`src/rtl/wb_register_file.sv`:
```
// Write-back stage and architectural register file: selects the write-back value, commits it,
// serves two bypassed combinational read ports and counts committed writes.
module wb_register_file #(
    parameter int unsigned WORD_LEN     = 32,
    parameter int unsigned REG_ADDR_LEN = 5,
    parameter int unsigned REG_COUNT    = 32
) (
    input  logic                    CLK,
    input  logic                    RESET,
    input  logic                    WB_EN_IN,
    input  logic                    MEM_READ_EN_IN,
    input  logic [WORD_LEN-1:0]     ALU_RESULT_IN,
    input  logic [WORD_LEN-1:0]     MEM_READ_OPERAND_IN,
    input  logic [REG_ADDR_LEN-1:0] DESTINATION_IN,
    input  logic [REG_ADDR_LEN-1:0] SRC1_ADDR,
    input  logic [REG_ADDR_LEN-1:0] SRC2_ADDR,
    output logic [WORD_LEN-1:0]     SRC1_DATA,
    output logic [WORD_LEN-1:0]     SRC2_DATA,
    output logic [WORD_LEN-1:0]     WB_VALUE_OUT,
    output logic [31:0]             WB_WRITE_COUNT
);

    // Register 0 is hardwired zero, so storage starts at index 1.
    logic [WORD_LEN-1:0] regs_q [1:REG_COUNT-1];
    logic [31:0]         write_count_q;
    logic [31:0]         write_count_d;
    logic                wr_eff;

    assign WB_VALUE_OUT   = MEM_READ_EN_IN ? MEM_READ_OPERAND_IN : ALU_RESULT_IN;
    assign wr_eff         = WB_EN_IN && !RESET && (DESTINATION_IN != '0);
    assign WB_WRITE_COUNT = write_count_q;

    always_comb begin
        write_count_d = write_count_q;
        if (wr_eff) begin
            write_count_d = write_count_q + 32'd1;
        end
    end

    always_ff @(posedge CLK) begin
        if (RESET) begin
            for (int unsigned i = 1; i < REG_COUNT; i++) begin
                regs_q[i] <= '0;
            end
            write_count_q <= '0;
        end else begin
            if (wr_eff) begin
                regs_q[DESTINATION_IN] <= WB_VALUE_OUT;
            end
            write_count_q <= write_count_d;
        end
    end

    // Write-first bypass lets ID read a value being committed in the same cycle.
    always_comb begin
        SRC1_DATA = '0;
        if (RESET || SRC1_ADDR == '0) begin
            SRC1_DATA = '0;
        end else if (wr_eff && SRC1_ADDR == DESTINATION_IN) begin
            SRC1_DATA = WB_VALUE_OUT;
        end else begin
            SRC1_DATA = regs_q[SRC1_ADDR];
        end
    end

    always_comb begin
        SRC2_DATA = '0;
        if (RESET || SRC2_ADDR == '0) begin
            SRC2_DATA = '0;
        end else if (wr_eff && SRC2_ADDR == DESTINATION_IN) begin
            SRC2_DATA = WB_VALUE_OUT;
        end else begin
            SRC2_DATA = regs_q[SRC2_ADDR];
        end
    end

endmodule

```
`config.mk`:
```
export PLATFORM = asap7
export DESIGN_NAME = wb_register_file
export DESIGN_NICKNAME = d
export VERILOG_FILES = /design/src/rtl/wb_register_file.sv
export SDC_FILE = /design/constraint.sdc
export NUM_CORES = 2
export LEC_CHECK = 0
export BUFFER_PORTS_ARGS = -buffer_cell BUFx2_ASAP7_75t_R
export CORE_MARGIN = 1
export CORE_UTILIZATION = 40
export CORNER = TC
export CTS_CLUSTER_SIZE = 28
export DETAILED_ROUTE_END_ITERATION = 8
export PLACE_DENSITY = 0.7
export SLEW_MARGIN = 10
export SYNTH_ARGS = -nofsm -noshare
export SYNTH_HDL_FRONTEND = slang
export SYNTH_SLANG_ARGS = --single-unit
```
`constraint.sdc`:
```
# times in ps, capacitances in fF
create_clock -name CLK -period 765 [get_ports CLK]
set_clock_uncertainty 20 [all_clocks]
set_input_delay 76.5 -clock CLK [delete_from_list [all_inputs] [get_ports CLK]]
set_output_delay 76.5 -clock CLK [all_outputs]
set_load 0.5 [all_outputs]
```
`asap7_excerpts/config.mk`:
```
# From asap7/config.mk (excerpt)
# The design's config.mk overrides what is set with ?=.
export DONT_USE_CELLS          = *x1p*_ASAP7* *xp*_ASAP7*
export DONT_USE_CELLS          += SDF* ICG*
export IO_PLACER_H             ?= M4
export IO_PLACER_V             ?= M5
export MIN_ROUTING_LAYER       ?= M2
export MIN_CLK_ROUTING_LAYER   ?= M4
export MAX_ROUTING_LAYER       ?= M7
```
`asap7_excerpts/tech.lef`:
```
# From asap7/lef/asap7_tech_1x_201209.lef (excerpt)
LAYER M2
  TYPE ROUTING ;
  DIRECTION HORIZONTAL ;
  WIDTH 0.018 ;
  PITCH 0.045 0.036 ;
END M2
LAYER M3
  TYPE ROUTING ;
  DIRECTION VERTICAL ;
  PITCH 0.036 ;
  WIDTH 0.018 ;
END M3
LAYER M4
  TYPE ROUTING ;
  DIRECTION HORIZONTAL ;
  PITCH 0.048 ;
  WIDTH 0.024 ;
END M4
LAYER M5
  TYPE ROUTING ;
  DIRECTION VERTICAL ;
  PITCH 0.048 ;
  WIDTH 0.024 ;
END M5
LAYER M6
  TYPE ROUTING ;
  DIRECTION HORIZONTAL ;
  PITCH 0.064 ;
  WIDTH 0.032 ;
END M6
LAYER M7
  TYPE ROUTING ;
  DIRECTION VERTICAL ;
  PITCH 0.064 ;
  WIDTH 0.032 ;
  TYPE ROUTING ;
  DIRECTION VERTICAL ;
END M7
# From asap7/lef/asap7sc7p5t_28_R_1x_220121a.lef (excerpt)
SITE asap7sc7p5t
  CLASS CORE ;
  SIZE 0.054 BY 0.270 ;
END asap7sc7p5t
```
`asap7_excerpts/setRC.tcl`:
```
# From asap7/setRC.tcl (excerpt)
# Resistance in kohm and capacitance in fF, per um of wire. Final timing uses extracted values instead.
set_layer_rc -layer M2 -resistance 4.62311E-02 -capacitance 1.84542E-01
set_layer_rc -layer M3 -resistance 3.63251E-02 -capacitance 1.53955E-01
set_layer_rc -layer M4 -resistance 2.03083E-02 -capacitance 1.89434E-01
set_layer_rc -layer M5 -resistance 1.93005E-02 -capacitance 1.71593E-01
set_layer_rc -layer M6 -resistance 1.18619E-02 -capacitance 1.76146E-01
set_layer_rc -layer M7 -resistance 1.25311E-02 -capacitance 1.47030E-01
set_wire_rc -signal -resistance 3.23151E-02 -capacitance 1.73323E-01
set_wire_rc -clock -resistance 5.13971E-02 -capacitance 1.44549E-01
```
`asap7_excerpts/cells.lib`:
```
/* Excerpt of the cell library that the flow read, with its values unchanged. Cells: for some kinds
   of gate, the type with the most total area after synthesis. Some cells of the worst setup path
   after layout are included. Delay tables are given for some arcs of that path. Of an arc's
   conditions, only those that set its delay on the path are kept. All files have the units and
   conditions of the first. Everything else is left out. */
/* asap7/lib/NLDM/asap7sc7p5t_INVBUF_RVT_TT_nldm_220122.lib.gz */
library (asap7sc7p5t_INVBUF_RVT_TT_nldm_211120) {
  delay_model : table_lookup;
  capacitive_load_unit (1,ff);
  leakage_power_unit : "1pW";
  time_unit : "1ps";
  voltage_unit : "1V";
  input_threshold_pct_fall : 50;
  input_threshold_pct_rise : 50;
  nom_temperature : 25;
  nom_voltage : 0.7;
  output_threshold_pct_fall : 50;
  output_threshold_pct_rise : 50;
  slew_lower_threshold_pct_fall : 10;
  slew_lower_threshold_pct_rise : 10;
  slew_upper_threshold_pct_fall : 90;
  slew_upper_threshold_pct_rise : 90;
  operating_conditions (PVT_0P7V_25C) {
    process : 1;
    temperature : 25;
    voltage : 0.7;
  }
  lu_table_template (delay_template_7x7_x1) {
    variable_1 : input_net_transition;
    variable_2 : total_output_net_capacitance;
  }
  cell (BUFx2_ASAP7_75t_R) {
    area : 0.0729;
    pin (Y) {
      direction : output;
      function : "A";
      timing () {
        related_pin : "A";
        timing_sense : positive_unate;
        timing_type : combinational;
        cell_fall (delay_template_7x7_x1) {
          index_1 ("5, 10, 20, 40, 80, 160, 320");
          index_2 ("1.44, 2.88, 5.76, 11.52, 23.04, 46.08, 92.16");
          values ( \
            "18.469, 21.5177, 26.7805, 36.4587, 55.2937, 92.8053, 167.651", \
            "20.1543, 23.2247, 28.4881, 38.1668, 57.0363, 94.5265, 169.396", \
            "23.8343, 26.8191, 32.0155, 41.7962, 60.6564, 98.2173, 173.081", \
            "30.2713, 33.4216, 38.7057, 48.4234, 67.1997, 104.667, 179.54", \
            "39.1506, 42.5447, 48.1008, 57.9234, 76.8625, 114.324, 189.127", \
            "51.4428, 55.2048, 61.1634, 71.2342, 90.1515, 127.804, 202.553", \
            "67.8243, 72.1925, 78.8022, 89.4095, 108.375, 145.638, 220.33" \
          );
        }
      }
    }
    pin (A) {
      direction : input;
      capacitance : 0.534279;
    }
  }
  cell (INVx3_ASAP7_75t_R) {
    area : 0.0729;
    pin (Y) {
      direction : output;
      function : "!A";
      timing () {
        related_pin : "A";
        timing_sense : negative_unate;
        timing_type : combinational;
        cell_fall (delay_template_7x7_x1) {
          index_1 ("5, 10, 20, 40, 80, 160, 320");
          index_2 ("1.44, 2.88, 5.76, 11.52, 23.04, 46.08, 92.16");
          values ( \
            "5.02483, 6.60537, 9.76791, 16.0529, 28.5313, 53.49, 103.442", \
            "6.43062, 8.34563, 11.4836, 17.7814, 30.2874, 55.1746, 105.261", \
            "8.38607, 10.9878, 14.9703, 21.4408, 33.7908, 58.6813, 108.671", \
            "10.9016, 14.5221, 19.9901, 28.1584, 40.9919, 65.9456, 115.663", \
            "14.0775, 19.1248, 26.7309, 38.0251, 54.6368, 79.9239, 129.536", \
            "18.0532, 24.9279, 35.4328, 51.2369, 74.2073, 107.778, 158.647", \
            "22.4354, 31.8208, 46.311, 68.1924, 99.9926, 145.174, 213.178" \
          );
        }
      }
    }
    pin (A) {
      direction : input;
      capacitance : 1.76686;
    }
  }
}
/* asap7/lib/NLDM/asap7sc7p5t_OA_RVT_TT_nldm_211120.lib.gz */
library (asap7sc7p5t_OA_RVT_TT_nldm_211120) {
  lu_table_template (delay_template_7x7_x1) {
    variable_1 : input_net_transition;
    variable_2 : total_output_net_capacitance;
  }
  cell (OA211x2_ASAP7_75t_R) {
    area : 0.11664;
    pin (Y) {
      direction : output;
      function : "(A1 * B * C) + (A2 * B * C)";
      timing () {
        related_pin : "B";
        timing_sense : positive_unate;
        timing_type : combinational;
        when : "(A1 * A2 * C)";
        cell_fall (delay_template_7x7_x1) {
          index_1 ("5, 10, 20, 40, 80, 160, 320");
          index_2 ("1.44, 2.88, 5.76, 11.52, 23.04, 46.08, 92.16");
          values ( \
            "35.09, 39.0991, 45.5272, 56.2338, 75.6081, 113.393, 188.486", \
            "36.8354, 40.8781, 47.2683, 57.9714, 77.4708, 115.231, 190.341", \
            "40.1358, 44.159, 50.5925, 61.3056, 80.8182, 118.601, 193.693", \
            "47.7278, 51.6978, 58.1822, 68.9126, 88.4301, 126.244, 201.343", \
            "61.6576, 65.7377, 72.195, 82.9658, 102.491, 140.269, 215.308", \
            "82.877, 87.5061, 94.5731, 105.796, 125.486, 163.275, 238.28", \
            "113.474, 118.779, 126.622, 138.773, 158.961, 196.839, 271.905" \
          );
        }
      }
    }
    pin (A1) {
      direction : input;
      capacitance : 0.488092;
    }
    pin (A2) {
      direction : input;
      capacitance : 0.516908;
    }
    pin (B) {
      direction : input;
      capacitance : 0.393812;
    }
    pin (C) {
      direction : input;
      capacitance : 0.404454;
    }
  }
  cell (OAI21x1_ASAP7_75t_R) {
    area : 0.11664;
    leakage_power () {
      value : 140.085;
    }
    pin (Y) {
      direction : output;
      function : "(!A1 * !A2) + (!B)";
    }
    pin (A1) {
      direction : input;
      capacitance : 1.1124;
    }
    pin (A2) {
      direction : input;
      capacitance : 0.952497;
    }
    pin (B) {
      direction : input;
      capacitance : 1.25069;
    }
  }
}
/* asap7/lib/NLDM/asap7sc7p5t_SEQ_RVT_TT_nldm_220123.lib */
library (asap7sc7p5t_SEQ_RVT_TT_nldm_220123) {
  cell (DFFHQNx1_ASAP7_75t_R) {
    area : 0.2916;
    leakage_power () {
      value : 229.737;
    }
    pin (QN) {
      direction : output;
      function : "IQN";
    }
    pin (CLK) {
      direction : input;
      capacitance : 0.474736;
    }
    pin (D) {
      direction : input;
      capacitance : 0.558822;
    }
    ff (IQN,IQNN) {
      clocked_on : "CLK";
      next_state : "!D";
    }
  }
}
/* asap7/lib/NLDM/asap7sc7p5t_SIMPLE_RVT_TT_nldm_211120.lib.gz */
library (asap7sc7p5t_SIMPLE_RVT_TT_nldm_211120) {
  cell (OR3x1_ASAP7_75t_R) {
    area : 0.08748;
    leakage_power () {
      value : 98.7865;
    }
    pin (Y) {
      direction : output;
      function : "(A) + (B) + (C)";
    }
    pin (A) {
      direction : input;
      capacitance : 0.591509;
    }
    pin (B) {
      direction : input;
      capacitance : 0.553062;
    }
    pin (C) {
      direction : input;
      capacitance : 0.553348;
    }
  }
}
```
### Yosys cells after proc, flatten, opt, wreduce, memory -nomap -nowiden

Memory sizes are Yosys's and may differ from the RTL's.
Cells that the tools add are included.

| storage, ports and cells | value |
|---|---|
| latch bits | 0 |
| memories kept | 1 |
| output and inout port bits | 128 |
| flip-flop bits (word level) | 32 |
| RAM bits | 992 |
| input bits | 83 |
| bits in read-only memories | 0 |

Memories:

| memory | words | bits a word | rd ports | clocked after memory_dff | wr ports | RTL line | RTL |
|---|---|---|---|---|---|---|---|
| regs_q | 31 | 32 | 2 | 0 | 31 | 24 | `logic [WORD_LEN-1:0] regs_q [1:REG_COUNT-1];` |

| cells by class | value |
|---|---|
| multiply operators | 0 |
| shifts and indexed selects | 0 |
| add/sub/neg operators | 1 |
| mux-type cells | 13 |
| eq/ne operators | 2 |
| bitwise operators | 0 |
| divide/modulo/power cells | 0 |
| reductions and logical operators | 11 |
| order comparisons | 0 |

Operator list:

| operator | count |
|---|---|
| 2-to-1 mux 32 bit | 6 |
| adder 32 x 1 -> 32 bit, second input constant | 1 |
| OR reduction 32 bit | 1 |
| equality test 5 bit | 2 |
| zero test 5 bit | 2 |
| 2-to-1 mux 1 bit | 6 |
| 2-to-1 mux 5 bit | 1 |
| nonzero test 5 bit | 1 |
| logical AND 1 bit | 4 |
| logical OR 1 bit | 2 |
| zero test 1 bit | 1 |

### Longest topological paths before layout

| depth | value |
|---|---|
| depth after elaboration | 8 |
| depth in mapped cells | 10 |

### Worst setup path after synthesis

OpenSTA, ideal clock, no wires.

| timing path | value |
|---|---|
| path type | input -> output |
| from | input port DESTINATION_IN[3] |
| to | output port SRC1_DATA[11] |
| arrival time | 298.1 ps |
| stages | 8 |
| setup slack | 370.4 ps |
| path through | BUFx3 OR4x1 OA211x2 BUFx6f NAND2x2 AND2x4 BUFx12f AO31x2 |

| between the ends | value |
|---|---|
| word-level cells in the longest chain between the ends | 5 |
| elaborated cells between the ends (all ways) | 6 |
| classes of those cells | eq/ne (1); mux (2); reduce/logical (3) |

Ends and longest elaborated chain:

| element | RTL line | RTL |
|---|---|---|
| start: declaration | 14 | `input logic [REG_ADDR_LEN-1:0] DESTINATION_IN,` |
| nonzero test 5 bit | 30 | `assign wr_eff = WB_EN_IN && !RESET && (DESTINATION_IN != '0);` |
| logical AND 1 bit | 30 |  |
| logical AND 1 bit * | 59 | `end else if (wr_eff && SRC1_ADDR == DESTINATION_IN) begin` |
| 2-to-1 mux 32 bit * | 59 |  |
| 2-to-1 mux 32 bit * | 57 | `if (RESET \|\| SRC1_ADDR == '0) begin` |
| end: declaration | 17 | `output logic [WORD_LEN-1:0] SRC1_DATA,` |

Mark *: on every way between the ends. The rest lies on a longest branch, timed or not.

### Final worst setup path

| timing path | value |
|---|---|
| from | input port SRC1_ADDR[1] |
| to | output port SRC1_DATA[28] |

| between the ends | value |
|---|---|
| word-level cells in the longest chain between the ends | 4 |
| elaborated cells between the ends (all ways) | 7 |
| classes of those cells | eq/ne (1); mux (2); reduce/logical (3); memory (1) |

Ends and longest elaborated chain:

| element | RTL line | RTL |
|---|---|---|
| start: declaration | 15 | `input logic [REG_ADDR_LEN-1:0] SRC1_ADDR,` |
| parallel branches: the longest is 3 deep, another holds memory read (31 x 32 bit) | n/a |  |
| 2-to-1 mux 32 bit * | 57 |  |

Every way passes the cells marked *.

### The excerpt's cells in the synthesized netlist

Instances and area:

| library cell | count | total area (um2) |
|---|---|---|
| DFFHQNx1 | 1,024 | 298.598 |
| OAI21x1 | 1,016 | 118.506 |
| OR3x1 | 1,270 | 111.100 |
| OA211x2 | 839 | 97.861 |
| BUFx2 | 760 | 55.404 |
| INVx3 | 1 | 0.073 |
| other types (37) | 2,864 | 242.903 |
| all cells | 7,774 | 924.445 |

### Worst setup path after layout, arc by arc

Extracted parasitics: loads include the wires, and delays are computed at the effective capacitance, not at the whole load.

| start of the path | value |
|---|---|
| path type | input -> output |
| arrival at the input port | 76.5 ps |

Arcs:

| library cell | timing arc | transitions | input wire delay (ps) | input slew (ps) | fanout | output load (fF) | cell delay (ps) | output arrival (ps) |
|---|---|---|---|---|---|---|---|---|
| BUFx8 | A to Y | rise to rise | 0.1 | 0.4 | 54 | 62.04 | 25.5 | 102.2 |
| INVx3 | A to Y | rise to fall | 85.7 | 271.5 | 42 | 40.77 | 115.9 | 303.9 |
| BUFx10 | A to Y | fall to fall | 16.1 | 180.4 | 88 | 78.23 | 68.1 | 388.0 |
| OA211x2 | B to Y | fall to fall | 71.1 | 228.4 | 1 | 0.57 | 93.0 | 552.2 |
| OA21x2 | A1 to Y | fall to fall | 0.0 | 19.6 | 1 | 0.65 | 25.6 | 577.8 |
| OR4x1 | B to Y | fall to fall | 0.0 | 10.2 | 1 | 0.69 | 35.2 | 613.1 |
| AO32x1 | A3 to Y | fall to fall | 0.1 | 14.5 | 1 | 2.14 | 38.5 | 651.6 |
| OA21x2 | A2 to Y | fall to fall | 0.5 | 23.3 | 1 | 2.02 | 30.5 | 682.6 |
| BUFx2 | A to Y | fall to fall | 0.5 | 15.6 | 1 | 0.76 | 20.8 | 703.9 |

| end of the path | value |
|---|---|
| arrival time | 704.0 ps |
| data required time | 668.5 ps |
| setup slack | -35.5 ps |

==> metrics.log <==
INFO  metric status = complete, but fails checks
INFO  metric failing_checks = slew limit, setup timing
INFO  metric gr_peak_layer = M2
INFO  metric worst_ep_arrival_time = 704 ps
INFO  metric firstDrtPassIters = 6
INFO  metric cell_accounting_for_the_most_synthesized_area = DFFHQNx1_ASAP7_75t_R
INFO  metric core_region_area = roughly 2300 um^2
INFO  metric clkTransAtPathRegs = 18 ps
INFO  metric placedInstanceArea = 901 um^2
INFO  metric path_delay_family = buffers and inverters
INFO  metric hold_path.startpoint = RESET
INFO  metric clk_path_buf_depth = 3
INFO  metric first_global_vias = 63.7k
INFO  metric tritoncts = built
INFO  metric route.detailed.wl_per_inst = 4.19 um
INFO  metric groute.layer.m3.usage = 0.296
INFO  metric synth_top_cell_area_share = 0.323
INFO  metric synth_comb_area_leader = compound AO/OA/AOI/OAI gates
INFO  metric synth-warning-count = 2
INFO  metric insertion_delay_of_the_later_clocked_pin_in_the_worst_skew_pair = 100 ps
INFO  metric route.detailed.vias_per_inst = 10.0
INFO  metric global_route.usage.m4 = 0.0636
INFO  metric cell_pwr_density = 4000 nW/um^2
INFO  metric synth-seq-area-share = 0.323
INFO  metric max_slew.worst_pin.slew = 328 ps
INFO  metric iteration_0_drc_markers = 2550
INFO  metric cellLeakagePower = 878 nW
INFO  metric detailed_place_hpwl = 19.1 mm
INFO  metric post-cts-setup-buffer-count = 0
INFO  metric cp_cell_sequence = BUFx8, INVx3, BUFx10, OA211x2, OA21x2, OR4x1, AO32x1, OA21x2, BUFx2
INFO  metric die_area = 2510 um^2
INFO  metric cts_sinks = 1024
INFO  metric groute.usage.overall = 0.149
INFO  metric reg2reg_to = WB_WRITE_COUNT[24]$_SDFFE_PP0P_
INFO  metric syn-mean-instance-area = 0.119 um^2
INFO  metric grt_setup_unrepaired = false
INFO  metric post_synth_inst_count = 7774
INFO  metric diodes = 0
INFO  metric detail_route.wirelength = 32.8 mm
INFO  metric synth.net_count = slightly below 8k
INFO  metric placed_cells_incl_taps = 7703
INFO  metric ioPinCount = 211
INFO  metric synth.top_cells.by_count = OR3x1_ASAP7_75t_R (1270), DFFHQNx1_ASAP7_75t_R (1024), OAI21x1_ASAP7_75t_R (1016)
INFO  metric hold_path_end = regs_q[22][16]$_SDFFCE_PN0P_
INFO  metric register_to_register_setup_slack = 408 ps
INFO  metric required_time_reported_for_the_critical_path_endpoint = 669 ps
INFO  metric clock_root_buffer = BUFx16f_ASAP7_75t_R
INFO  metric cts_buffers = 56
INFO  metric synth_compound_area_frac = 0.324
INFO  metric route.vias.total = 78.1k
INFO  metric instances_no_fill = 7812
INFO  metric total_power = about 3.7 mW
INFO  metric vdd_ir_drop_max = 2730 uV
INFO  metric number_of_buffers_and_inverters_on_the_critical_path = 4
INFO  metric dieWidth = between 50 and 60 um
INFO  metric min_clock_period_post_route = 800 ps
INFO  metric final.period_utilization = 1.05
INFO  metric yosys.cell_types.count = 43
INFO  metric h_tree_depth = 2
INFO  metric grt_first_pass_wirelength = 44.1 mm
INFO  metric timing.critical_path.fanout_max = around 90
INFO  metric die-height = 50.1 um
INFO  metric setup_violation_total_in_the_final_timing_report = 7
INFO  metric report.final.hold_viol_count = 0
INFO  metric port_buffer_count = 210
INFO  metric delay_of_the_slowest_cell_on_the_worst_path = between 100 and 150 ps
INFO  metric slew_viol_final = 39
INFO  metric route.antenna.remaining_nets = 0
INFO  metric grtUsagem2 = 0.327
INFO  metric mappedNetlistArea = 924 um^2
INFO  metric worstSetupPathType = in2out
INFO  metric detailedPlace.worstSlack = between 80 and 90 ps
INFO  metric ys_seq_elements = 1024
INFO  metric initial_core_utilization = 0.403
INFO  metric layout.cell_area.non_filler = about 930 um^2
INFO  metric critical_path.slowest_cell = INVx3_ASAP7_75t_R
INFO  metric max_clock_freq = 1.25 GHz
INFO  metric syn2layout_area_growth = 1.13%
INFO  metric design.final.nets = 7404
INFO  metric post_route_utilization = 0.408
INFO  metric post_synthesis_adder_cell_area_fraction = 0
INFO  metric tns = -189 ps
INFO  metric synth_simple_gate_area_share = 0.239
INFO  metric post_synthesis_xor_xnor_area_fraction = 0.00543
INFO  metric placementRows = about 180
INFO  metric final_worst_setup_slack = -35.5 ps
INFO  metric synth_top_cells_by_area = DFFHQNx1_ASAP7_75t_R (32%), OAI21x1_ASAP7_75t_R (13%), OR3x1_ASAP7_75t_R (12%)
INFO  metric route.detailed.drc = 0
INFO  metric drv_cap = 0
INFO  metric worstRegToRegCells = 6
INFO  metric most_frequently_used_flop_master_after_synthesis = DFFHQNx1_ASAP7_75t_R
INFO  metric gp_weighted_congestion = between 0.6 and 0.7
INFO  metric whs = 17.8 ps
INFO  metric timing.rr.start = WB_WRITE_COUNT[0]$_SDFFE_PP0P_
INFO  metric critical_path.startpoint_type = input port
INFO  metric cell_seen_most_often_among_critical_path_stages = OA21x2_ASAP7_75t_R
INFO  metric maxSlewHeadroom = -0.0237
INFO  metric total_global_routing_overflow = 0
INFO  metric layout-drive-gt1-share = 0.256
INFO  metric holdCritPathClass = in2reg
INFO  metric grt_start_max_net_pins = between 150 and 200
INFO  metric hold-path-cell-count = 4
INFO  metric worst_setup_path_end_kind = primary output
INFO  metric synth_async_sr_flop_share = 0
INFO  metric synth_most_common_cell = OR3x1_ASAP7_75t_R
## cell usage in the layout, fill, tap and decap left out, types with 22 or more instances in the layout
cell type             count
OR3x1_ASAP7_75t_R      1270
DFFHQNx1_ASAP7_75t_R   1024
OAI21x1_ASAP7_75t_R    1016
NAND2x1_ASAP7_75t_R     859
OA211x2_ASAP7_75t_R     839
INVx1_ASAP7_75t_R       701
AO21x1_ASAP7_75t_R      274
OA21x2_ASAP7_75t_R      240
BUFx2_ASAP7_75t_R       205
AND2x2_ASAP7_75t_R      133
BUFx3_ASAP7_75t_R       132
AOI21x1_ASAP7_75t_R     105
OR2x2_ASAP7_75t_R        92
BUFx24_ASAP7_75t_R       61
OR4x1_ASAP7_75t_R        52
AO221x1_ASAP7_75t_R      48
NOR2x1_ASAP7_75t_R       36
AND3x1_ASAP7_75t_R       35
XNOR2x2_ASAP7_75t_R      28
OA33x2_ASAP7_75t_R       27
BUFx10_ASAP7_75t_R       24
BUFx6f_ASAP7_75t_R       22
## what timing repair did
| item | in CTS | in global routing |
|---|---|---|
| hold endpoints to repair | 26 | 0 |
| resized for setup | 0 | 0 |
| hold buffers | 1 | 0 |
## cell type report
cell class	instances	area, um^2
inverters	710	31.3
clock inverters	20	1.98
repair buffers	376	33.6
fillers	10678	1360
multi-input cells	5153	525
flip-flops and latches	1024	299
clock buffers	86	31.1
well taps	443	12.9
## how the worst max path moves through the flow
stage                      startpoint             to  slack, ps  cells after the start
floorplan           DESTINATION_IN[3]  SRC1_DATA[11]        370                      8
global placement         SRC1_ADDR[1]  SRC1_DATA[25]         90                      9
detailed placement       SRC1_ADDR[1]  SRC1_DATA[25]         87                      9
CTS                      SRC1_ADDR[1]  SRC1_DATA[25]         87                      9
global route             SRC1_ADDR[1]  SRC1_DATA[25]          7                      9
finish                   SRC1_ADDR[1]  SRC1_DATA[28]        -35                      9
## report_power, final
group	leakage, nW	total, mW	switching (mW)	internal, mW
clock network	52.0	1.53	0.616	0.918
logic	602	0.589	0.365	0.223
registers	224	1.61	0.00985	1.60
## logic make-up after synthesis
| family | Yosys count |
|---|---|
| AO/OA/AOI/OAI | 2617 |
| XOR/XNOR | 31 |
| buffers and inverters | 1597 |
| flip-flops | 1024 |
| AND/OR/NAND/NOR | 2505 |
## worst register-to-register path: stages, from the launching register on
cell,delay (ps)
DFFHQNx1_ASAP7_75t_R,67
OR4x1_ASAP7_75t_R,47
NOR2x1_ASAP7_75t_R,28
NAND3x1_ASAP7_75t_R,56
OR4x2_ASAP7_75t_R,72
XNOR2x2_ASAP7_75t_R,32
AND2x2_ASAP7_75t_R,19
## sequential cells by signal, indices dropped and copies added (netlist names)
signal,cells
regs_q,992
WB_WRITE_COUNT,32
## layer usage
layer / share of wire / up-vias / wire [um]
M3: 0.47 / 8531 / 15300
M6: 0.00064 / 10 / 21
M5: 0.044 / 35 / 1460
M1: - / 26040 / -
M2: 0.30 / 42576 / 9770
M4: 0.19 / 948 / 6200
M7: 0.00089 / - / 29
Power figures use the tool's default switching activity.
